The PDK used here is IHP SG13G2 with a modified .lib file: the timing, capacitance and power values were changed, while the .lef, .gds and wire RC files are unchanged. All results below are for the modified .lib, and differ from what the original PDK gives.

`src/rtl/window_coeff_scheduler_if.sv`:
```
// rtl/window_coeff_scheduler_if.sv - coefficient table write bus and applied window outputs
interface window_coeff_scheduler_if;
  logic        cfg_we;
  logic [1:0]  cfg_addr;
  logic [47:0] cfg_wdata;
  logic        enable;
  logic [11:0] top;
  logic [11:0] left;
  logic [11:0] width;
  logic [11:0] height;
  logic [1:0]  cur_index;

  modport master (
    output cfg_we, cfg_addr, cfg_wdata,
    input  enable, top, left, width, height, cur_index
  );

  modport slave (
    input  cfg_we, cfg_addr, cfg_wdata,
    output enable, top, left, width, height, cur_index
  );
endinterface

```
`src/rtl/window_coeff_scheduler.sv`:
```
// rtl/window_coeff_scheduler.sv - steps a pattern generator through a 4-entry window table at frame boundaries
module window_coeff_scheduler #(
  parameter int H_MAX = 1920,
  parameter int V_MAX = 1080
) (
  input  logic       pclk,
  input  logic       prst,
  input  logic       start,
  input  logic       stop,
  input  logic       vsync,
  input  logic [1:0] num_windows,
  input  logic [7:0] frames_per_window,
  output logic       busy,
  output logic       clamp_err,
  window_coeff_scheduler_if.slave bus
);

  typedef enum logic [2:0] {IDLE, ARM, LOAD, RUN, STOPPING} state_t;

  localparam logic [11:0] H12 = 12'(H_MAX);
  localparam logic [11:0] V12 = 12'(V_MAX);
  localparam logic [12:0] H13 = 13'(H_MAX);
  localparam logic [12:0] V13 = 13'(V_MAX);
  localparam logic [47:0] TAB_RST = {12'd0, 12'd0, H12, V12};

  state_t      state;
  logic [47:0] tab [4];
  logic        vsync_q;
  logic [7:0]  frame_cnt;

  logic        vs_rise;
  logic [47:0] entry;
  logic [11:0] e_top, e_left, e_width, e_height;
  logic [12:0] w_room, h_room;
  logic        entry_ok, w_clip, h_clip;
  logic [7:0]  fpw_last;
  logic [1:0]  next_index;

  assign vs_rise = vsync & ~vsync_q;

  // Entry is read combinationally so a same-cycle cfg write lands after LOAD has used the old value
  assign entry    = tab[bus.cur_index];
  assign e_top    = entry[47:36];
  assign e_left   = entry[35:24];
  assign e_width  = entry[23:12];
  assign e_height = entry[11:0];

  assign w_room   = H13 - {1'b0, e_left};
  assign h_room   = V13 - {1'b0, e_top};
  assign entry_ok = ({1'b0, e_left} < H13) && ({1'b0, e_top} < V13) &&
                    (e_width != 12'd0) && (e_height != 12'd0);
  assign w_clip   = {1'b0, e_width} > w_room;
  assign h_clip   = {1'b0, e_height} > h_room;

  assign fpw_last   = (frames_per_window == 8'd0) ? 8'd0 : frames_per_window - 8'd1;
  assign next_index = (bus.cur_index >= num_windows) ? 2'd0 : bus.cur_index + 2'd1;

  always_ff @(posedge pclk) begin
    if (prst) begin
      state         <= IDLE;
      bus.enable    <= 1'b0;
      bus.top       <= 12'd0;
      bus.left      <= 12'd0;
      bus.width     <= H12;
      bus.height    <= V12;
      bus.cur_index <= 2'd0;
      frame_cnt     <= 8'd0;
      busy          <= 1'b0;
      clamp_err     <= 1'b0;
      vsync_q       <= 1'b0;
      for (int i = 0; i < 4; i++) tab[i] <= TAB_RST;
    end else begin
      vsync_q   <= vsync;
      clamp_err <= 1'b0;
      if (bus.cfg_we) tab[bus.cfg_addr] <= bus.cfg_wdata;

      case (state)
        IDLE: begin
          if (start && !stop) begin
            state <= ARM;
            busy  <= 1'b1;
          end
        end
        ARM: begin
          if (stop)         state <= STOPPING;
          else if (vs_rise) state <= LOAD;
        end
        LOAD: begin
          if (stop) begin
            state <= STOPPING;
          end else begin
            // A rejected entry keeps the previous window on screen but the schedule moves on
            if (!entry_ok) begin
              clamp_err <= 1'b1;
            end else begin
              bus.top    <= e_top;
              bus.left   <= e_left;
              bus.width  <= w_clip ? w_room[11:0] : e_width;
              bus.height <= h_clip ? h_room[11:0] : e_height;
              clamp_err  <= w_clip | h_clip;
            end
            bus.enable <= 1'b1;
            frame_cnt  <= 8'd0;
            state      <= RUN;
          end
        end
        RUN: begin
          if (stop) begin
            state <= STOPPING;
          end else if (vs_rise) begin
            if (frame_cnt == fpw_last) begin
              bus.cur_index <= next_index;
              state         <= LOAD;
            end else begin
              frame_cnt <= frame_cnt + 8'd1;
            end
          end
        end
        STOPPING: begin
          if (vs_rise) begin
            state      <= IDLE;
            bus.enable <= 1'b0;
            busy       <= 1'b0;
          end
        end
        default: begin
          state <= IDLE;
          busy  <= 1'b0;
        end
      endcase
    end
  end

endmodule

```
`src/flat_wrapper.sv`:
```
// flat-port wrapper written by rule: the top's interface ports become plain ports
module window_coeff_scheduler_flat 
#(
  parameter int H_MAX = 1920,
  parameter int V_MAX = 1080
)
  (pclk, prst, start, stop, vsync, num_windows, frames_per_window, busy, clamp_err, bus_cfg_we, bus_cfg_addr, bus_cfg_wdata, bus_enable, bus_top, bus_left, bus_width, bus_height, bus_cur_index);
  window_coeff_scheduler_if bus_i ();
  input  logic pclk;
  input  logic prst;
  input  logic start;
  input  logic stop;
  input  logic vsync;
  input  logic [1:0] num_windows;
  input  logic [7:0] frames_per_window;
  output logic busy;
  output logic clamp_err;
  input wire logic [$bits(bus_i.cfg_we)-1:0] bus_cfg_we;
  input wire logic [$bits(bus_i.cfg_addr)-1:0] bus_cfg_addr;
  input wire logic [$bits(bus_i.cfg_wdata)-1:0] bus_cfg_wdata;
  output wire logic [$bits(bus_i.enable)-1:0] bus_enable;
  output wire logic [$bits(bus_i.top)-1:0] bus_top;
  output wire logic [$bits(bus_i.left)-1:0] bus_left;
  output wire logic [$bits(bus_i.width)-1:0] bus_width;
  output wire logic [$bits(bus_i.height)-1:0] bus_height;
  output wire logic [$bits(bus_i.cur_index)-1:0] bus_cur_index;
  assign bus_i.cfg_we = bus_cfg_we;
  assign bus_i.cfg_addr = bus_cfg_addr;
  assign bus_i.cfg_wdata = bus_cfg_wdata;
  assign bus_enable = bus_i.enable;
  assign bus_top = bus_i.top;
  assign bus_left = bus_i.left;
  assign bus_width = bus_i.width;
  assign bus_height = bus_i.height;
  assign bus_cur_index = bus_i.cur_index;
  window_coeff_scheduler #(.H_MAX(H_MAX), .V_MAX(V_MAX)) u_core (.pclk(pclk), .prst(prst), .start(start), .stop(stop), .vsync(vsync), .num_windows(num_windows), .frames_per_window(frames_per_window), .busy(busy), .clamp_err(clamp_err), .bus(bus_i));
endmodule
```
`config.mk`:
```
export PLATFORM = ihp-sg13g2
export DESIGN_NAME = window_coeff_scheduler_flat
export DESIGN_NICKNAME = d
export VERILOG_FILES = /design/src/rtl/window_coeff_scheduler_if.sv /design/src/rtl/window_coeff_scheduler.sv /design/src/flat_wrapper.sv
export SDC_FILE = /design/constraint.sdc
export NUM_CORES = 1
export LEC_CHECK = 0
export ABC_AREA = 1
export BUFFER_PORTS_ARGS = -buffer_cell sg13g2_buf_1
export CAP_MARGIN = 40
export CORE_MARGIN = 22
export CORE_UTILIZATION = 39
export DETAILED_ROUTE_END_ITERATION = 12
export HOLD_SLACK_MARGIN = 0.08
export LIB_FILES = /design/modified/sg13g2_stdcell_typ_1p20V_25C.lib
export PLACE_DENSITY = 0.58
export SYNTH_ARGS = -nofsm -noshare
export SYNTH_HDL_FRONTEND = slang
export SYNTH_SLANG_ARGS = --single-unit
```
`constraint.sdc`:
```
create_clock -name pclk -period 4.4 [get_ports pclk]
set_input_delay 0.44 -clock pclk [delete_from_list [all_inputs] [get_ports pclk]]
set_output_delay 0.44 -clock pclk [all_outputs]
set_load 0.1 [all_outputs]
```
`ihp-sg13g2_excerpts/config.mk`:
```
# Excerpt of ihp-sg13g2/config.mk
# A value set with ?= is a default, which the design's own settings replace.
export DONT_USE_CELLS += \
sg13g2_lgcp_1 \
sg13g2_sighold \
sg13g2_slgcp_1 \
sg13g2_dfrbp_2
export IO_PLACER_V ?= Metal2
export IO_PLACER_H ?= Metal3
export CORE_MARGIN ?= 17.5
export PLACE_DENSITY ?= 0.65
export MIN_ROUTING_LAYER    ?= Metal2
export MAX_ROUTING_LAYER    ?= Metal5
```
`ihp-sg13g2_excerpts/tech.lef`:
```
# Excerpt of ihp-sg13g2/lef/sg13g2_tech.lef
LAYER Metal2
  TYPE ROUTING ;
  DIRECTION VERTICAL ;
  PITCH 0.48 ;
  WIDTH 0.20 ;
END Metal2
LAYER Metal3
  TYPE ROUTING ;
  DIRECTION HORIZONTAL ;
  PITCH 0.42 ;
  WIDTH 0.20 ;
END Metal3
LAYER Metal4
  TYPE ROUTING ;
  DIRECTION VERTICAL ;
  PITCH 0.48 ;
  WIDTH 0.20 ;
END Metal4
LAYER Metal5
  TYPE ROUTING ;
  DIRECTION HORIZONTAL ;
  PITCH 0.42 ;
  WIDTH 0.20 ;
END Metal5
# Excerpt of ihp-sg13g2/lef/sg13g2_stdcell.lef
SITE CoreSite
  CLASS CORE ;
  SIZE 0.48 BY 3.78 ;
END CoreSite
```
`ihp-sg13g2_excerpts/setRC.tcl`:
```
# Excerpt of ihp-sg13g2/setRC.tcl
# Resistance in kohm and capacitance in pF, per um of wire. Final timing uses extracted values instead.
set_layer_rc -layer Metal2 -resistance 2.53519E-03 -capacitance 1.69121E-04
set_layer_rc -layer Metal3 -resistance 1.54329E-03 -capacitance 1.82832E-04
set_layer_rc -layer Metal4 -resistance 6.31424E-04 -capacitance 1.66454E-04
set_layer_rc -layer Metal5 -resistance 6.84051E-04 -capacitance 8.57431E-05
set_wire_rc -signal -resistance 2.07259E-03 -capacitance 1.73072E-04
set_wire_rc -clock -resistance 2.48603E-03 -capacitance 1.44812E-04
```
`ihp-sg13g2_excerpts/modified/cells.lib`:
```
/* modified .lib (not the original values) */
/* An excerpt, not the whole library; the values are the modified ones that the flow read. It holds,
   for a selection of cell families, the type with the most total area after synthesis of the first
   run. It also covers part of the worst setup path after layout of the first run. Delay tables are
   given for some arcs of that path, cut to the rows and columns near its slews and loads. Of an
   arc's conditions, only those that set its delay on the path are kept. The other tables are
   samples, cut to their first index points. Other cells, attributes and tables are omitted. */
/* /design/modified/sg13g2_stdcell_typ_1p20V_25C.lib (modified) */
library (sg13g2_stdcell_typ_1p20V_25C) {
  delay_model : table_lookup;
  capacitive_load_unit (1,pf);
  leakage_power_unit : "1pW";
  time_unit : "1ns";
  voltage_unit : "1V";
  nom_voltage : 1.2;
  power_lut_template (POWER_7x7ds1) {
    variable_1 : input_transition_time;
    variable_2 : total_output_net_capacitance;
  }
  lu_table_template (TIMING_DELAY_7x7ds1) {
    variable_1 : input_net_transition;
    variable_2 : total_output_net_capacitance;
  }
  power_lut_template (passive_POWER_7x1ds1) {
    variable_1 : input_transition_time;
  }
  cell (sg13g2_a21oi_1) {
    area : 9.072;
    cell_leakage_power : 184.308;
    pin (Y) {
      direction : "output";
      function : "!((A1*A2)+B1)";
      timing () {
        related_pin : "B1";
        timing_sense : negative_unate;
        timing_type : combinational;
        when : "(A1 * !A2)";
        cell_rise (TIMING_DELAY_7x7ds1) {
          index_1 ("0.0186, 0.0966");
          index_2 ("0.001, 0.0234");
          values ( \
            "0.0349589, 0.140527", \
            "0.0564646, 0.168364" \
          );
        }
      }
      internal_power () {
        related_pin : "B1";
        rise_power (POWER_7x7ds1) {
          index_1 ("0.0186, 0.0966, 0.174");
          index_2 ("0.001, 0.0234");
          values ( \
            "0.00211659, 0.00253889", \
            "0.00206049, 0.00230401", \
            "0.00220583, 0.00223176" \
          );
        }
      }
    }
    pin (A1) {
      direction : "input";
      capacitance : 0.00325503;
      rise_capacitance : 0.00322479;
      fall_capacitance : 0.00328527;
    }
    pin (A2) {
      direction : "input";
      capacitance : 0.00329345;
      rise_capacitance : 0.00334349;
      fall_capacitance : 0.00324341;
    }
    pin (B1) {
      direction : "input";
      capacitance : 0.00310855;
      rise_capacitance : 0.0031847;
      fall_capacitance : 0.00303241;
    }
  }
  cell (sg13g2_and2_1) {
    area : 9.072;
    cell_leakage_power : 156.875;
    pin (X) {
      direction : "output";
      function : "(A*B)";
      timing () {
        related_pin : "A";
        timing_sense : positive_unate;
        timing_type : combinational;
        cell_rise (TIMING_DELAY_7x7ds1) {
          index_1 ("0.0186, 0.0966, 0.174");
          index_2 ("0.001, 0.0234");
          values ( \
            "0.0550269, 0.112118", \
            "0.0817444, 0.139643", \
            "0.0992771, 0.157862" \
          );
        }
      }
    }
    pin (A) {
      direction : "input";
      capacitance : 0.00289852;
      rise_capacitance : 0.00290058;
      fall_capacitance : 0.00289644;
    }
    pin (B) {
      direction : "input";
      capacitance : 0.00289118;
      rise_capacitance : 0.00295203;
      fall_capacitance : 0.00283032;
    }
  }
  cell (sg13g2_buf_4) {
    area : 14.5152;
    pin (X) {
      direction : "output";
      function : "A";
      timing () {
        related_pin : "A";
        timing_sense : positive_unate;
        timing_type : combinational;
        cell_rise (TIMING_DELAY_7x7ds1) {
          index_1 ("0.174, 0.3294, 0.6408");
          index_2 ("0.001, 0.0936");
          values ( \
            "0.183269, 0.285521", \
            "0.239961, 0.349135", \
            "0.323013, 0.443266" \
          );
        }
      }
    }
    pin (A) {
      direction : "input";
      capacitance : 0.0049979;
      rise_capacitance : 0.00520992;
      fall_capacitance : 0.0047859;
    }
  }
  cell (sg13g2_buf_8) {
    area : 23.5872;
    cell_leakage_power : 692.69;
    pin (X) {
      direction : "output";
      function : "A";
    }
    pin (A) {
      direction : "input";
      capacitance : 0.0115638;
      rise_capacitance : 0.0117569;
      fall_capacitance : 0.0113707;
    }
  }
  cell (sg13g2_dfrbpq_1) {
    area : 48.9888;
    cell_leakage_power : 837.246;
    pin (Q) {
      direction : "output";
      function : "IQ";
      timing () {
        related_pin : "CLK";
        timing_sense : non_unate;
        timing_type : rising_edge;
        cell_rise (TIMING_DELAY_7x7ds1) {
          index_1 ("0.0186, 0.0966, 0.174");
          index_2 ("0.039, 0.0648");
          values ( \
            "0.33109, 0.420928", \
            "0.378918, 0.468307", \
            "0.410839, 0.500215" \
          );
        }
      }
    }
    pin (CLK) {
      direction : "input";
      capacitance : 0.00371137;
      rise_capacitance : 0.00397893;
      fall_capacitance : 0.00339922;
      internal_power () {
        rise_power (passive_POWER_7x1ds1) {
          index_1 ("0.0186, 0.0966");
          values ( \
            "0.0113782, 0.0109803" \
          );
        }
      }
    }
    pin (D) {
      direction : "input";
      capacitance : 0.00190229;
      rise_capacitance : 0.00188877;
      fall_capacitance : 0.00191582;
    }
    pin (RESET_B) {
      direction : "input";
      capacitance : 0.00681612;
      rise_capacitance : 0.00682943;
      fall_capacitance : 0.00680503;
    }
    ff (IQ,IQN) {
      clear : "RESET_B'";
      clocked_on : "CLK";
      next_state : "D";
    }
  }
  cell (sg13g2_inv_1) {
    area : 5.4432;
    cell_leakage_power : 80.0141;
    pin (Y) {
      direction : "output";
      function : "!(A)";
      timing () {
        related_pin : "A";
        timing_sense : negative_unate;
        timing_type : combinational;
        cell_rise (TIMING_DELAY_7x7ds1) {
          index_1 ("0.0186, 0.0966, 0.174");
          index_2 ("0.001, 0.0234");
          values ( \
            "0.0195365, 0.0806521", \
            "0.0378417, 0.12101", \
            "0.0469863, 0.152978" \
          );
        }
      }
      internal_power () {
        related_pin : "A";
        rise_power (POWER_7x7ds1) {
          index_1 ("0.0186, 0.0966, 0.174");
          index_2 ("0.001, 0.0234, 0.039");
          values ( \
            "0.00179168, 0.00230399, 0.00229694", \
            "0.00179115, 0.0020188, 0.00210926", \
            "0.00200765, 0.00195308, 0.00200772" \
          );
        }
      }
    }
    pin (A) {
      direction : "input";
      capacitance : 0.0029248;
      rise_capacitance : 0.00297758;
      fall_capacitance : 0.00287202;
    }
  }
  cell (sg13g2_mux2_1) {
    area : 18.144;
    cell_leakage_power : 305.46;
    pin (X) {
      direction : "output";
      function : "(!S*A0)+(S*A1)";
      timing () {
        related_pin : "A0";
        timing_sense : positive_unate;
        timing_type : combinational;
        cell_rise (TIMING_DELAY_7x7ds1) {
          index_1 ("0.0186, 0.0966");
          index_2 ("0.001, 0.0234, 0.039");
          values ( \
            "0.068431, 0.1296, 0.168049", \
            "0.0991918, 0.160649, 0.199182" \
          );
        }
      }
    }
    pin (A0) {
      direction : "input";
      capacitance : 0.00422644;
      rise_capacitance : 0.00429098;
      fall_capacitance : 0.00416188;
    }
    pin (A1) {
      direction : "input";
      capacitance : 0.00438461;
      rise_capacitance : 0.00444889;
      fall_capacitance : 0.00432033;
    }
    pin (S) {
      direction : "input";
      capacitance : 0.00767647;
      rise_capacitance : 0.00774682;
      fall_capacitance : 0.00760613;
    }
  }
  cell (sg13g2_nand2_1) {
    area : 7.2576;
    cell_leakage_power : 158.429;
    pin (Y) {
      direction : "output";
      function : "!(A*B)";
    }
    pin (A) {
      direction : "input";
      capacitance : 0.00314566;
      rise_capacitance : 0.00319113;
      fall_capacitance : 0.0031002;
    }
    pin (B) {
      direction : "input";
      capacitance : 0.00324615;
      rise_capacitance : 0.00337467;
      fall_capacitance : 0.00311762;
    }
  }
  cell (sg13g2_nand4_1) {
    area : 10.8864;
    pin (Y) {
      direction : "output";
      function : "!(A*B*C*D)";
      timing () {
        related_pin : "A";
        timing_sense : negative_unate;
        timing_type : combinational;
        cell_fall (TIMING_DELAY_7x7ds1) {
          index_1 ("0.0186, 0.0966, 0.174");
          index_2 ("0.001, 0.0234");
          values ( \
            "0.073142, 0.302349", \
            "0.106603, 0.344961", \
            "0.13018, 0.387514" \
          );
        }
      }
    }
    pin (A) {
      direction : "input";
      capacitance : 0.00312942;
      rise_capacitance : 0.00316369;
      fall_capacitance : 0.00309514;
    }
    pin (B) {
      direction : "input";
      capacitance : 0.00328127;
      rise_capacitance : 0.00338661;
      fall_capacitance : 0.00317592;
    }
    pin (C) {
      direction : "input";
      capacitance : 0.00330169;
      rise_capacitance : 0.00342088;
      fall_capacitance : 0.00318249;
    }
    pin (D) {
      direction : "input";
      capacitance : 0.00326928;
      rise_capacitance : 0.00340218;
      fall_capacitance : 0.00313639;
    }
  }
  cell (sg13g2_nor2_1) {
    area : 7.2576;
    cell_leakage_power : 118.581;
    pin (Y) {
      direction : "output";
      function : "!(A+B)";
    }
    pin (A) {
      direction : "input";
      capacitance : 0.00374004;
      rise_capacitance : 0.00370498;
      fall_capacitance : 0.00377509;
    }
    pin (B) {
      direction : "input";
      capacitance : 0.00359044;
      rise_capacitance : 0.00368111;
      fall_capacitance : 0.00349977;
    }
  }
  cell (sg13g2_nor4_1) {
    area : 10.8864;
    pin (Y) {
      direction : "output";
      function : "!(A+B+C+D)";
      timing () {
        related_pin : "D";
        timing_sense : negative_unate;
        timing_type : combinational;
        cell_fall (TIMING_DELAY_7x7ds1) {
          index_1 ("0.0186, 0.0966");
          index_2 ("0.001, 0.0234");
          values ( \
            "0.0313074, 0.0943828", \
            "0.0629056, 0.151946" \
          );
        }
      }
    }
    pin (A) {
      direction : "input";
      capacitance : 0.0036737;
      rise_capacitance : 0.00363145;
      fall_capacitance : 0.00371594;
    }
    pin (B) {
      direction : "input";
      capacitance : 0.00369369;
      rise_capacitance : 0.00368246;
      fall_capacitance : 0.00370491;
    }
    pin (C) {
      direction : "input";
      capacitance : 0.00365597;
      rise_capacitance : 0.00367299;
      fall_capacitance : 0.00363893;
    }
    pin (D) {
      direction : "input";
      capacitance : 0.00348409;
      rise_capacitance : 0.00359709;
      fall_capacitance : 0.0033711;
    }
  }
  cell (sg13g2_o21ai_1) {
    area : 9.072;
    cell_leakage_power : 143.103;
    pin (Y) {
      direction : "output";
      function : "!((A1+A2)*B1)";
      timing () {
        related_pin : "A2";
        timing_sense : negative_unate;
        timing_type : combinational;
        cell_fall (TIMING_DELAY_7x7ds1) {
          index_1 ("0.0966, 0.174");
          index_2 ("0.001, 0.0234");
          values ( \
            "0.0525551, 0.141742", \
            "0.0632279, 0.166028" \
          );
        }
      }
    }
    pin (A1) {
      direction : "input";
      capacitance : 0.00492246;
      rise_capacitance : 0.0050577;
      fall_capacitance : 0.00478722;
    }
    pin (A2) {
      direction : "input";
      capacitance : 0.00487728;
      rise_capacitance : 0.00515021;
      fall_capacitance : 0.00460434;
    }
    pin (B1) {
      direction : "input";
      capacitance : 0.00468606;
      rise_capacitance : 0.00481745;
      fall_capacitance : 0.00455467;
    }
  }
  cell (sg13g2_or3_1) {
    area : 12.7008;
    cell_leakage_power : 212.146;
    pin (X) {
      direction : "output";
      function : "(A+B+C)";
      timing () {
        related_pin : "A";
        timing_sense : positive_unate;
        timing_type : combinational;
        cell_rise (TIMING_DELAY_7x7ds1) {
          index_1 ("0.0186, 0.0966, 0.174");
          index_2 ("0.001, 0.0234");
          values ( \
            "0.0509996, 0.104436", \
            "0.0832992, 0.137047", \
            "0.105259, 0.159869" \
          );
        }
      }
    }
    pin (A) {
      direction : "input";
      capacitance : 0.00282771;
      rise_capacitance : 0.00283924;
      fall_capacitance : 0.00281619;
    }
    pin (B) {
      direction : "input";
      capacitance : 0.00275512;
      rise_capacitance : 0.00279517;
      fall_capacitance : 0.00271506;
    }
    pin (C) {
      direction : "input";
      capacitance : 0.00261936;
      rise_capacitance : 0.00272434;
      fall_capacitance : 0.00251439;
    }
  }
  cell (sg13g2_tiehi) {
    area : 7.2576;
    cell_leakage_power : 74.9053;
    pin (L_HI) {
      direction : "output";
      function : "1";
    }
  }
  cell (sg13g2_xnor2_1) {
    area : 14.5152;
    cell_leakage_power : 253.197;
    pin (Y) {
      direction : "output";
      function : "!(A^B)";
      timing () {
        related_pin : "A";
        timing_sense : non_unate;
        timing_type : combinational;
        cell_rise (TIMING_DELAY_7x7ds1) {
          index_1 ("0.0186, 0.0966");
          index_2 ("0.001, 0.0234");
          values ( \
            "0.0407971, 0.139811", \
            "0.0614534, 0.163937" \
          );
        }
      }
    }
    pin (A) {
      direction : "input";
      capacitance : 0.00657749;
      rise_capacitance : 0.00661633;
      fall_capacitance : 0.00653866;
    }
    pin (B) {
      direction : "input";
      capacitance : 0.00595332;
      rise_capacitance : 0.00597824;
      fall_capacitance : 0.0059284;
    }
  }
}
```
Results with the modified .lib:
== Word level (Yosys, flattened, before mapping) ==
Memories as Yosys holds them, arrays and structs flattened. A register that Yosys moved wholly into a read port is not among the register bits.
Cells that the tools add are included.

* Memories: 1
* Flip-flop bits (word level): 65
* Bits in read-only memories: 0
* Bits in latches: 0
* RAM bits: 192
* Input bits: 66
* Output and inout bits: 53
* Word-level logic and storage cells: 96

{| class="wikitable"
|+ Memories
! memory !! words !! width !! rd ports !! clocked after Yosys merged registers in !! write ports !! RTL line !! source
|-
| u_core.tab || 4 || 48 || 1 || 1 || 4 || window_coeff_scheduler.sv:27 || <nowiki>logic [47:0] tab [4];</nowiki>
|}

* $lt $le $gt $ge: 5
* Reductions and logical operators: 20
* $add $sub $neg: 5
* Bitwise logic cells: 6
* Div/mod/pow operators: 0
* Multipliers: 0
* Multiplexer cells: 34
* Equal/unequal tests: 14
* Shift operators: 0

{| class="wikitable"
|+ Operators by type and width
! kind !! count
|-
| $mux W48 || 1
|-
| $reduce_or A48 Y1 || 1
|-
| $mux W8 || 5
|-
| $gt A12 B13 Y1 || 2
|-
| $sub A11 B12 Y13 const A || 2
|-
| $lt A12 B11 Y1 const B || 2
|-
| $mux W12 || 2
|-
| $mux W3 || 8
|-
| $reduce_bool A12 Y1 || 2
|-
| $pmux W8 S2 || 1
|-
| $pmux W3 S5 || 1
|-
| $mux W1 || 10
|-
| $reduce_and A5 Y1 || 2
|-
| $ne A3 B2 Y1 const B || 3
|-
| $reduce_and A3 Y1 || 3
|-
| $add A8 B1 Y8 const B || 1
|-
| $eq A8 B8 Y1 || 1
|-
| $logic_not A8 Y1 || 1
|-
| $mux W2 || 4
|-
| $sub A8 B1 Y8 const B || 1
|-
| $eq A3 B2 Y1 const B || 2
|-
| $ne A2 B1 Y1 const B || 3
|-
| $ne A2 B2 Y1 const B || 3
|-
| $reduce_or A3 Y1 || 2
|-
| 14 further kinds || 21
|}

== Longest topological paths before layout ==
Gate-level depths: netlist of the first run.

* Depth after elaboration: 7
* Mapped depth: 23
* Gate-level depth less buffers: 20

== Worst setup path before layout of the first run ==
Ideal clock, no wire load.

* Path kind: reg-to-reg
* Start point: register (tool-made name)
* End point: register u_core.bus.height[3] (netlist name)
* Stages on the path, launching flop included: 19
* Arrival: 2.078 ns
* Buffers on the path: 8
* Data required time: 4.254 ns
* Period minus slack after synthesis: 2.224 ns
* Setup time: 0.146 ns
* Setup slack: 2.176 ns
* Cells stage by stage: dfrbpq_1 > buf_16 > inv_16 > buf_16 > buf_16 > buf_16 > buf_16 > buf_8 > nand2_1 > a22oi_1 > nor2_1 > nand4_1 > nor3_2 > buf_8 > inv_8 > buf_16 > a21o_1 > a21oi_1 > inv_1

== Cells and area after synthesis of the first run, for the excerpt's cell types ==
{| class="wikitable"
|+ Cells by type
! cell !! count !! area of all instances (µm²)
|-
| dfrbpq_1 || 259 || 12688.1
|-
| a21oi_1 || 270 || 2449.4
|-
| inv_1 || 338 || 1839.8
|-
| nand2_1 || 165 || 1197.5
|-
| o21ai_1 || 87 || 789.3
|-
| buf_8 || 26 || 613.3
|-
| xnor2_1 || 30 || 435.5
|-
| nor2_1 || 53 || 384.7
|-
| and2_1 || 20 || 181.4
|-
| buf_4 || 6 || 87.1
|-
| nor4_1 || 6 || 65.3
|-
| nand4_1 || 5 || 54.4
|-
| mux2_1 || 2 || 36.3
|-
| or3_1 || 2 || 25.4
|-
| tiehi || 1 || 7.3
|-
| other types (24) || 325 || 3792.9
|-
| all cells || 1595 || 24647.6
|}

== Slew, load and delay along the final worst setup path of the first run ==
Extracted parasitics: loads include the wires, and delays are computed at the effective capacitance, not at the whole load.

* Path kind: reg-to-reg
* Clock arrival at the launching flip-flop: 0.4626 ns

{| class="wikitable"
|+ Arcs
! cell !! pins !! edges !! wire delay to the input (ns) !! slew at the input (ns) !! fanout !! load (pF) !! cell delay (ns)
|-
| dfrbpq_1 || CLK->Q || rise->rise || 0.0000 || 0.0370 || 4 || 0.0614 || 0.4198
|-
| buf_1 || A->X || rise->rise || 0.0009 || 0.3157 || 7 || 0.0414 || 0.3218
|-
| buf_1 || A->X || rise->rise || 0.0015 || 0.2254 || 7 || 0.0396 || 0.2915
|-
| buf_1 || A->X || rise->rise || 0.0012 || 0.2155 || 8 || 0.0319 || 0.2619
|-
| a21oi_1 || A1->Y || rise->fall || 0.0001 || 0.1760 || 1 || 0.0033 || 0.0790
|-
| inv_1 || A->Y || fall->rise || 0.0000 || 0.0522 || 1 || 0.0044 || 0.0381
|-
| a21oi_1 || B1->Y || rise->fall || 0.0000 || 0.0301 || 1 || 0.0039 || 0.0258
|-
| a21oi_1 || B1->Y || fall->rise || 0.0000 || 0.0578 || 3 || 0.0221 || 0.1478
|-
| inv_1 || A->Y || rise->fall || 0.0007 || 0.1620 || 2 || 0.0107 || 0.0867
|-
| nand3_1 || C->Y || fall->rise || 0.0001 || 0.0623 || 1 || 0.0073 || 0.0879
|-
| nor4_1 || D->Y || rise->fall || 0.0001 || 0.0709 || 1 || 0.0062 || 0.0710
|-
| a22oi_1 || B2->Y || fall->rise || 0.0001 || 0.0954 || 1 || 0.0073 || 0.0911
|-
| nand4_1 || A->Y || rise->fall || 0.0001 || 0.0836 || 2 || 0.0137 || 0.2349
|-
| nor3_2 || C->Y || fall->rise || 0.0002 || 0.2402 || 8 || 0.0622 || 0.5009
|-
| buf_4 || A->X || rise->rise || 0.0011 || 0.5175 || 8 || 0.0527 || 0.3540
|-
| buf_1 || A->X || rise->rise || 0.0015 || 0.1068 || 5 || 0.0257 || 0.2044
|-
| buf_2 || A->X || rise->rise || 0.0000 || 0.1462 || 5 || 0.0311 || 0.2016
|-
| o21ai_1 || A2->Y || rise->fall || 0.0003 || 0.0968 || 1 || 0.0052 || 0.0694
|-
| a21oi_1 || B1->Y || fall->rise || 0.0000 || 0.0607 || 1 || 0.0052 || 0.0671
|}

* Arrival: 4.0252 ns
* Data required time: 4.7114 ns
* Setup slack: 0.6863 ns

Results with the modified .lib:
==> results of run 1 <==
[sequential cells by signal, summed over array words and instances, names as in the netlist, 2 cells and up, named ones only]
register / cells
u_core.bus.left: 12
u_core.bus.height: 12
u_core.frame_cnt: 8
u_core.bus.cur_index: 2
u_core.tab: 192
u_core.state: 3
u_core.bus.top: 12
u_core.bus.width: 12
[critical path, delay by kind of cell (launching register included)]
family,cells,cell delay [ns]
AO/OA/AOI/OAI,6,0.49
buffers and inverters,8,1.75
flip-flops,1,0.42
AND/OR/NAND/NOR,4,0.89
[cell usage in the layout, fill, tap and decap left out, types with 4 or more instances in the layout]
cell type and instances:
sg13g2_a21oi_1 270, sg13g2_o21ai_1 87, sg13g2_nand2b_2 4, sg13g2_nand4_1 5
sg13g2_nand2_1 165, sg13g2_nand2_2 5, sg13g2_buf_16 40, sg13g2_buf_2 5
sg13g2_nand3_1 9, sg13g2_xnor2_1 30, sg13g2_and2_1 20, sg13g2_buf_1 241
sg13g2_nor3_1 15, sg13g2_nand2b_1 4, sg13g2_buf_8 9, sg13g2_a21o_1 8
sg13g2_dfrbpq_1 259, sg13g2_a22oi_1 171, sg13g2_inv_1 338, sg13g2_nor4_1 6
sg13g2_nor2_2 5, sg13g2_and3_1 7, sg13g2_nor2_1 53, sg13g2_tiehi 259
sg13g2_a21oi_2 16
[worst max-delay path by stage]
stage	start	to	slack [ns]	depth (start not counted)
floorplan	register	u_core.bus.height[3]	2.18	18
global placement	register	u_core.bus.width[0]	0.85	16
detailed placement	register	u_core.bus.width[3]	0.74	18
CTS	register	u_core.bus.width[3]	0.70	18
global route	register	u_core.bus.width[4]	0.39	18
finish	register	u_core.bus.width[3]	0.69	18
[metal layers]
metal / global-route usage (%) / vias up / wire, um
Metal1: - / 6100 / -
Metal2: 18.8 / 5092 / 26700
Metal3: 13.9 / 227 / 26000
Metal4: 0.0586 / 2 / 1410
Metal5: 0 / - / 3
[area by class of cell]
cell class,instances,area (sq um)
multi-input cells,897,8490
fillers,3880,33800
inverters,342,1910
flip-flops and latches,259,12700
clock buffers,49,2030
tie cells,259,1880
repair buffers,247,1810
clock inverters,1,18.1
[per-stage QoR]
stage / hold slack, ns / utilization [%] / power, mW / instance area (sq um)
3_3_place_gp: 0.320 / 42.8 / 4.34 / 26800
3_5_place_dp: 0.322 / 42.8 / 4.35 / 26800
4_1_cts: 0.134 / 46.0 / 6.99 / 28800
5_1_grt: 0.146 / 46.0 / 7.16 / 28800
2_1_floorplan: 0.311 / - / 4.22 / 26500
6_report: 0.176 / 46.0 / 6.97 / 28800
[logic make-up (layout without fill, tap and decap cells)]
| logic type | after synthesis | after routing | synth area share [%] |
|---|---|---|---|
| compound gates | 552 | 552 | 22.0 |
| buf+inv | 438 | 639 | 14.1 |
| simple gates | 310 | 310 | 10.3 |
| flops | 259 | 259 | 51.5 |
| xor+xnor | 33 | 33 | 1.94 |
| mux | 2 | 2 | 0.147 |
| other cells | 1 | 259 | 0.0294 |
[power by group through the flow]
stage	logic, mW	registers [mW]	clock network [mW]
global placement	0.798	3.54	0
CTS	0.806	3.51	2.68
floorplan	0.424	3.79	0
detailed placement	0.803	3.54	0
finish	0.804	3.50	2.66
global route	0.874	3.52	2.77
==> summary.md, run 1 <==
The run finished with clean final reports. For this design, the slowest cell found on the critical path is sg13g2_nor3_2. The via count of the first global-routing pass was 11.7k.

The pin count of the biggest net entering global routing was 9; the total routed wirelength was 54.1 mm. The worst-margin pin slew is 0.563 ns, and the highest ir drop seen on vdd is 7900 uV. The biggest area contributor in the post-synthesis netlist is sg13g2_dfrbpq_1. Setup repair after global routing left no endpoint under its margin.

The largest driver fanout on the critical path works out to 8. Clock-pin slew was measured on the worst setup and hold paths at 0.04 ns. The run gives 43.2 mm as the total half-perimeter wirelength after legalization and detailed placement. For this design, the CTS-stage hold fixing added 0 buffers. The run gives 0.47 ns as the clock latency on the worst-skew pair.

The share of total power dissipated in sequential elements is 50.3%. The total routing usage reported by global routing is 8.05%, and the max-cap check violation count is 0. By area the synthesized netlist is led by sg13g2_dfrbpq_1, sg13g2_a21oi_1, sg13g2_a22oi_1. Across all layers, the routed design uses 11.4k vias. The tools report the count of placed standard cells including taps as 2004.

The synthesized netlist occupies a cell area of 24700 sq um. After detailed routing, the number of vias per cell comes to 5.56. Once detail routing completed, the nets flagged for antenna violations numbered 0. The number of distinct library cells after synthesis is 39. The biggest cell delay along the critical path came out at 0.50 ns. Reg-to-reg setup timing slack: 0.69 ns.

Summed over all nets, the switching power comes to 1.61 mW. TritonCTS built the clock tree. In the post-route analysis, the smallest setup slack over all paths is 0.686 ns. Derived from the worst setup path, the maximum achievable clock frequency is 269 MHz.

The share of synthesized area occupied by flip-flops and latches is 51.5%. The floorplan step set the die height to 295 um. For the data required time of the worst path, the log shows 4.71 ns. The number of I/O port buffers came out at 118.

The H-tree level count was 3. The total overflow left after global routing is 0. The number of antenna violations at the first check in global routing is 0. The most used standard cell by instance count after synthesis is sg13g2_inv_1.

The final critical-path share of the clock period is 84.4%, and the final weighted congestion of routability-driven global placement is 0.519. The count of cells in the finished layout, fillers not included, comes to 2054. The logs give 0 for the count of unresolved DRC violations after routing and 87300 sq um for the die footprint. In this run the static leakage power is 2900 nW. After clock tree synthesis, the repair step resized 0 gates. The startpoint identified for the worst hold timing path is vsync.

Traced cell by cell, the critical path runs through buf_1, buf_1, buf_1, a21oi_1, inv_1, a21oi_1, a21oi_1, inv_1, nand3_1, nor4_1, a22oi_1, nand4_1, nor3_2, buf_4, buf_1, buf_2, o21ai_1, a21oi_1. Critical setup path kind: reg2reg. The minimum clock period after layout is 3.71 ns, and the data arrival time at the worst-slack endpoint is 4.03 ns. The worst register-to-register path ends at u_core.bus.width[3]. The worst register-to-register path has a depth of 18. The type of the most critical hold path was in2reg. The type of origin of the critical path is a register. The gate count of the mapped netlist was 1595. The initialized floorplan defines 66 standard-cell rows. By count the netlist is led by sg13g2_inv_1, sg13g2_a21oi_1, sg13g2_dfrbpq_1.

The worst hold path was traced through 3 stages. In the final layout, the share of cells above drive strength 1 is 4.58%. The run gives 0 as the final count of pins violating max slew. The count of pins on the block boundary was 119; the warning count from the yosys run was 1. Power spread over the standard cell area amounts to 242 nW/um^2.

The synthesized design contains 259 register bits. For the number of nets at the end of the flow, the log shows 2114. Hold violation total from the final report: 0. After synthesis, the largest area contributor takes up 51.5% of total cell area. The remaining max-slew budget at the tightest pin is 77.5%. The pre-CTS setup slack is 0.737 ns. The worst setup path is captured at a register. The area of the core is 62600 sq um. The first TritonRoute pass finished after 4 iterations. The tap cell count was 0. Adding up every negative setup slack in the final design gives 0 ns. 0 antenna diodes ended up in the layout. The setup clock skew after layout was 0.00817 ns; the portion of total power attributed to the clock network was 38.2%. The average wire length per cell after detail routing came out at 26.3 um.

The initial core utilization is 39.4%, and the maximum root-to-sink buffer count is 3. The detailed router finished its first iteration with 649 violations. The number of setup buffers added after CTS is 0.

The clock root buffer was sg13g2_buf_8. The floorplan die width was 295 um. The logs give 0 for the total of endpoints with negative setup slack in the final report and 5.35 mW for the internal power. The run gives 0 as the number of max-fanout violations in the final report. The area growth from synthesis to layout is 16.9%.

Of the total power, the share spent switching nets is 23.1%. The tree built by TritonCTS fans out to 259 sinks. The worst hold path terminates at u_core.vsync_q. The average size of a mapped cell is 15.5 sq um. The number of clock buffers added by TritonCTS is 42. The prevailing post-synth register cell was sg13g2_dfrbpq_1. The logic gate share of total power was 11.5%. The first global-routing pass estimated 82.8 mm of wire.
Note: power is estimated with default switching activity, not from simulation.
==> run 2, diff against run 1 <==
==> constraint.sdc (replaced) <==
create_clock -name pclk -period 3.5 [get_ports pclk]
set_input_delay 0.35 -clock pclk [delete_from_list [all_inputs] [get_ports pclk]]
set_output_delay 0.35 -clock pclk [all_outputs]
set_load 0.1 [all_outputs]
Results with the modified .lib:
==> run 2 against run 1 <==
Combinational power grew 27%. Hold slack worse by 0.051 ns. Clock skew increased by 0.0051 ns. Register-to-register slack worse by 0.34 ns. Setup slack lost 0.34 ns. Cell count increased by 0.93%. Clock power grew 26%. Sequential share of layout area decreased by 0.29 points. Fmax increased by 18%. Die area stayed put. Sequential power up 26%. Final area is 0.67% higher. Critical path type unchanged.
==> summary.md, run 2 (synthesis gave the netlist of run 1 again) <==
Number of nets at the end of the flow: 2133 (+0.90%). The average wire length per cell after detail routing came out at 26.4 um (+0.31%). The type of the most critical hold path was in2reg. The cell sitting at the root of the clock tree is a sg13g2_buf_8.

Area of the core: 62600 sq um (unchanged). For the H-tree level count, the log shows 3 (unchanged). The number of flip-flops under the largest register name is 192 (unchanged), and the clock edge transition at the registers on the reported setup and hold paths is 0.04 ns (about the same). The most common cell after layout, fill and taps aside is sg13g2_inv_1. The number of antenna violations at the first check in global routing came out at 0 (unchanged).

The slowest stage of the critical path is the sg13g2_dfrbpq_1 cell. The tools report the highest ir drop seen on vdd as 5530 uV (-30%). The signal on the critical path passes through buf_2, buf_2, buf_1, a21oi_1, inv_1, a21oi_1, a21oi_1, nor4_1, nand4_1, nand4_1, nor3_2, buf_1, buf_1, o21ai_1, a21oi_1.

Maximum root-to-sink buffer count: 3 (unchanged). For the number of max-fanout violations in the final report, the log shows 0 (unchanged). For the data required time of the worst path, the log shows 3.82 ns (-0.89 ns). Total routed wire length on the Metal2 layer: 27.1 mm (+1.7%). The logs give 43.5 mm (+0.53%) for the total half-perimeter wirelength after legalization and detailed placement and 0.350 ns (-0.337 ns) for the final setup slack of the worst path.

The initial core utilization was 39.4% (unchanged); the final critical-path share of the clock period was 90.0% (+5.6 points). The final design instance area without fill was 29000 sq um (+0.67%); the hold violation total from the final report was 0 (unchanged). The run gives 5 (+1) as the number of search-and-repair iterations in the first detailed-routing pass. The die outline height was 295 um (unchanged).

The total routed wirelength is 54.8 mm (+1.2%), and the ratio of routed vias to standard cells is 5.63 (+1.3%). The setup path with the least slack is of type reg2reg. Counting flops per register, the top entry is u_core.tab.

The first-pass GRT wire length was 83.8 mm (+1.2%). The proportion of layout cells with a drive suffix above 1 came out at 4.87% (+0.30 points). The setup clock skew after layout was 0.0133 ns (+0.00509 ns). The tools report the wire length on Metal4 as 1.56 mm (+11%). The kind of cell with the highest combined delay along the critical path is buffers and inverters. The overall via count from detail_route is 11.7k (+2.3%), and the via count of the first global-routing pass is 12.0k (+2.3%). Count of antenna diodes in the layout: 0 (unchanged). The worst setup path endpoint is u_core.bus.width[6].

The largest driver fanout on the critical path is 8 (unchanged), and the cell leakage power is 2890 nW (-0.52%). The logic gate share of total power is 11.6% (about the same), and the minimum clock period after layout is 3.15 ns (-0.563 ns). The remaining number of nets flagged by the antenna check after routing is 0 (unchanged), and the instance area at placement is 27000 sq um (+0.66%). The area growth from synthesis to layout is 17.7%. For the total CTS buffers, the log shows 42 (unchanged). The tools report the reg-to-reg setup timing slack as 0.35 ns (-0.34 ns). For the total routing usage reported by global routing, the log shows 8.14% (+0.089 points). The sum of buffers and inverters on the critical path is 6 (-2), and the pin count of the biggest net entering global routing is 9 (unchanged). For the switching component of the power, the log shows 2.04 mW (+26%).

In the layout the commonest cells are sg13g2_inv_1, sg13g2_a21oi_1, sg13g2_dfrbpq_1, sg13g2_tiehi, sg13g2_buf_1. For the final count of pins violating max slew, the log shows 0 (unchanged). The logs give 38.2% (about the same) for the portion of total power attributed to the clock network and 0 (unchanged) for the tap cell count.

The tools report the data arrival time at the worst-slack endpoint as 3.47 ns (-0.56 ns). The capturing point of the worst reg2reg path is u_core.bus.width[6]. The count of pins on the block boundary is 119 (unchanged), and the cell area power density is 302 nW/um^2 (+25%). Cell count along the critical path: 15 (-3). The critical path's most frequent cell is sg13g2_a21oi_1. The biggest cell delay along the critical path was 0.41 ns (-0.09 ns); the pre-CTS setup slack was 0.339 ns (-0.398 ns). For the remaining max-slew budget at the tightest pin, the log shows 77.6% (about the same). The run finished with clean final reports.

The final weighted congestion of routability-driven global placement is 0.517 (-0.31%). The run gives 0 (unchanged) as the max-cap check violation count. STA classifies the critical path endpoint as a register. The tools report the setup total negative slack as 0 ns (unchanged). The worst-margin pin slew was 0.563 ns (-0.000478 ns); the clock latency on the worst-skew pair was 0.47 ns (about the same).

The floorplan die width is 295 um (unchanged), and the count of clock tree sinks is 259 (unchanged). Setup repair after global routing left no endpoint under its margin. TritonCTS built the clock tree.

The number of I/O port buffers is 118 (unchanged). The fill cell total of the finished layout was 3869 (-0.28%); the post-layout utilization of the core was 46.3% (+0.31 points). The run gives 6.73 mW (+26%) as the internal power. Number of violations reported at the end of detailed-routing iteration 0: 704 (+8.5%). The total number of placement rows was 66 (unchanged); the achievable frequency was 317 MHz (+18%).

Die footprint: 87300 sq um (unchanged). The total of endpoints with negative setup slack in the final report is 0 (unchanged). The final global-route overflow total was 0 (unchanged). Count of unresolved DRC violations after routing: 0 (unchanged). Net switching fraction of the power: 23.2% (+0.099 points).

The Metal3 wirelength from detailed routing was 26.1 mm (+0.27%); the cell count of the worst reg-to-reg path was 15 (-3). STA classifies the critical path startpoint as a register. The run gives 50.1% (-0.2 points) as the share of power burned in registers.
[run 2: changes by cell type in the layout (fill, tap and decap cells not counted), sizes merged]
cell,previous run,this run
dlygate4sd3,0,1
buf,296,314
[run 2: worst min path at each step]
stage	from	depth (start not counted)	slack (ns)	to
2_1_floorplan	u_core.tab[1][20]	2	0.31	u_core.tab[1][20]
3_3_place_gp	u_core.bus.top[11]	1	0.32	u_core.bus.top[11]
3_5_place_dp	u_core.bus.width[11]	1	0.32	u_core.bus.width[11]
4_1_cts	bus_cfg_wdata[27]	3	0.09	u_core.tab[1][27]
5_1_grt	bus_cfg_wdata[5]	3	0.1	u_core.tab[2][5]
6_report	bus_cfg_wdata[42]	3	0.12	u_core.tab[2][42]
[run 2: tightest hold or removal path, cell delays in order]
cell and delay (ns):
sg13g2_buf_1 0.11, sg13g2_a22oi_1 0.07, sg13g2_inv_1 0.03
[run 2: final cells by class]
class	instances	area, sq um	share of cell area (%)
Tie cell	259	1880	6.48
Clock buffer	49	2030	6.98
Multi-Input combinational cell	897	8490	29.3
Inverter	342	1910	6.58
Clock inverter	1	18.1	0.0625
Timing Repair Buffer	266	2000	6.90
Sequential cell	259	12700	43.7
[run 2: power groups by stage]
| stage | clock network [mW] | logic [mW] | registers (mW) |
|---|---|---|---|
| 4_1_cts | 3.38 | 1.02 | 4.40 |
| 6_report | 3.35 | 1.02 | 4.40 |
| 5_1_grt | 3.48 | 1.11 | 4.41 |
| 3_3_place_gp | 0 | 1.01 | 4.45 |
| 2_1_floorplan | 0 | 0.533 | 4.77 |
| 3_5_place_dp | 0 | 1.02 | 4.45 |
[run 2: metrics by stage]
stage	instances	hold slack [ns]	total power, mW
final	2073	0.125	8.77
after global routing	2073	0.0970	9.01
after CTS	2073	0.0873	8.80
after detailed placement	2022	0.324	5.47
after global placement	2022	0.321	5.46
after floorplan	1853	0.311	5.30
[run 2: per-layer routing]
| metal | vias to the layer above | global-route usage, % | part of all wire (%) |
|---|---|---|---|
| Metal5 | - | 0 | 0.018 |
| Metal4 | 6 | 0.0537 | 2.8 |
| Metal3 | 275 | 14.1 | 48 |
| Metal2 | 5254 | 18.9 | 49 |
| Metal1 | 6144 | - | - |
[run 2: timing repair]
action	4_1_cts	5_1_grt
setup buffers	0	0
setup endpoints to repair	0	4
hold endpoints to repair	1	0
hold buffers	1	0
gates resized for setup	0	1
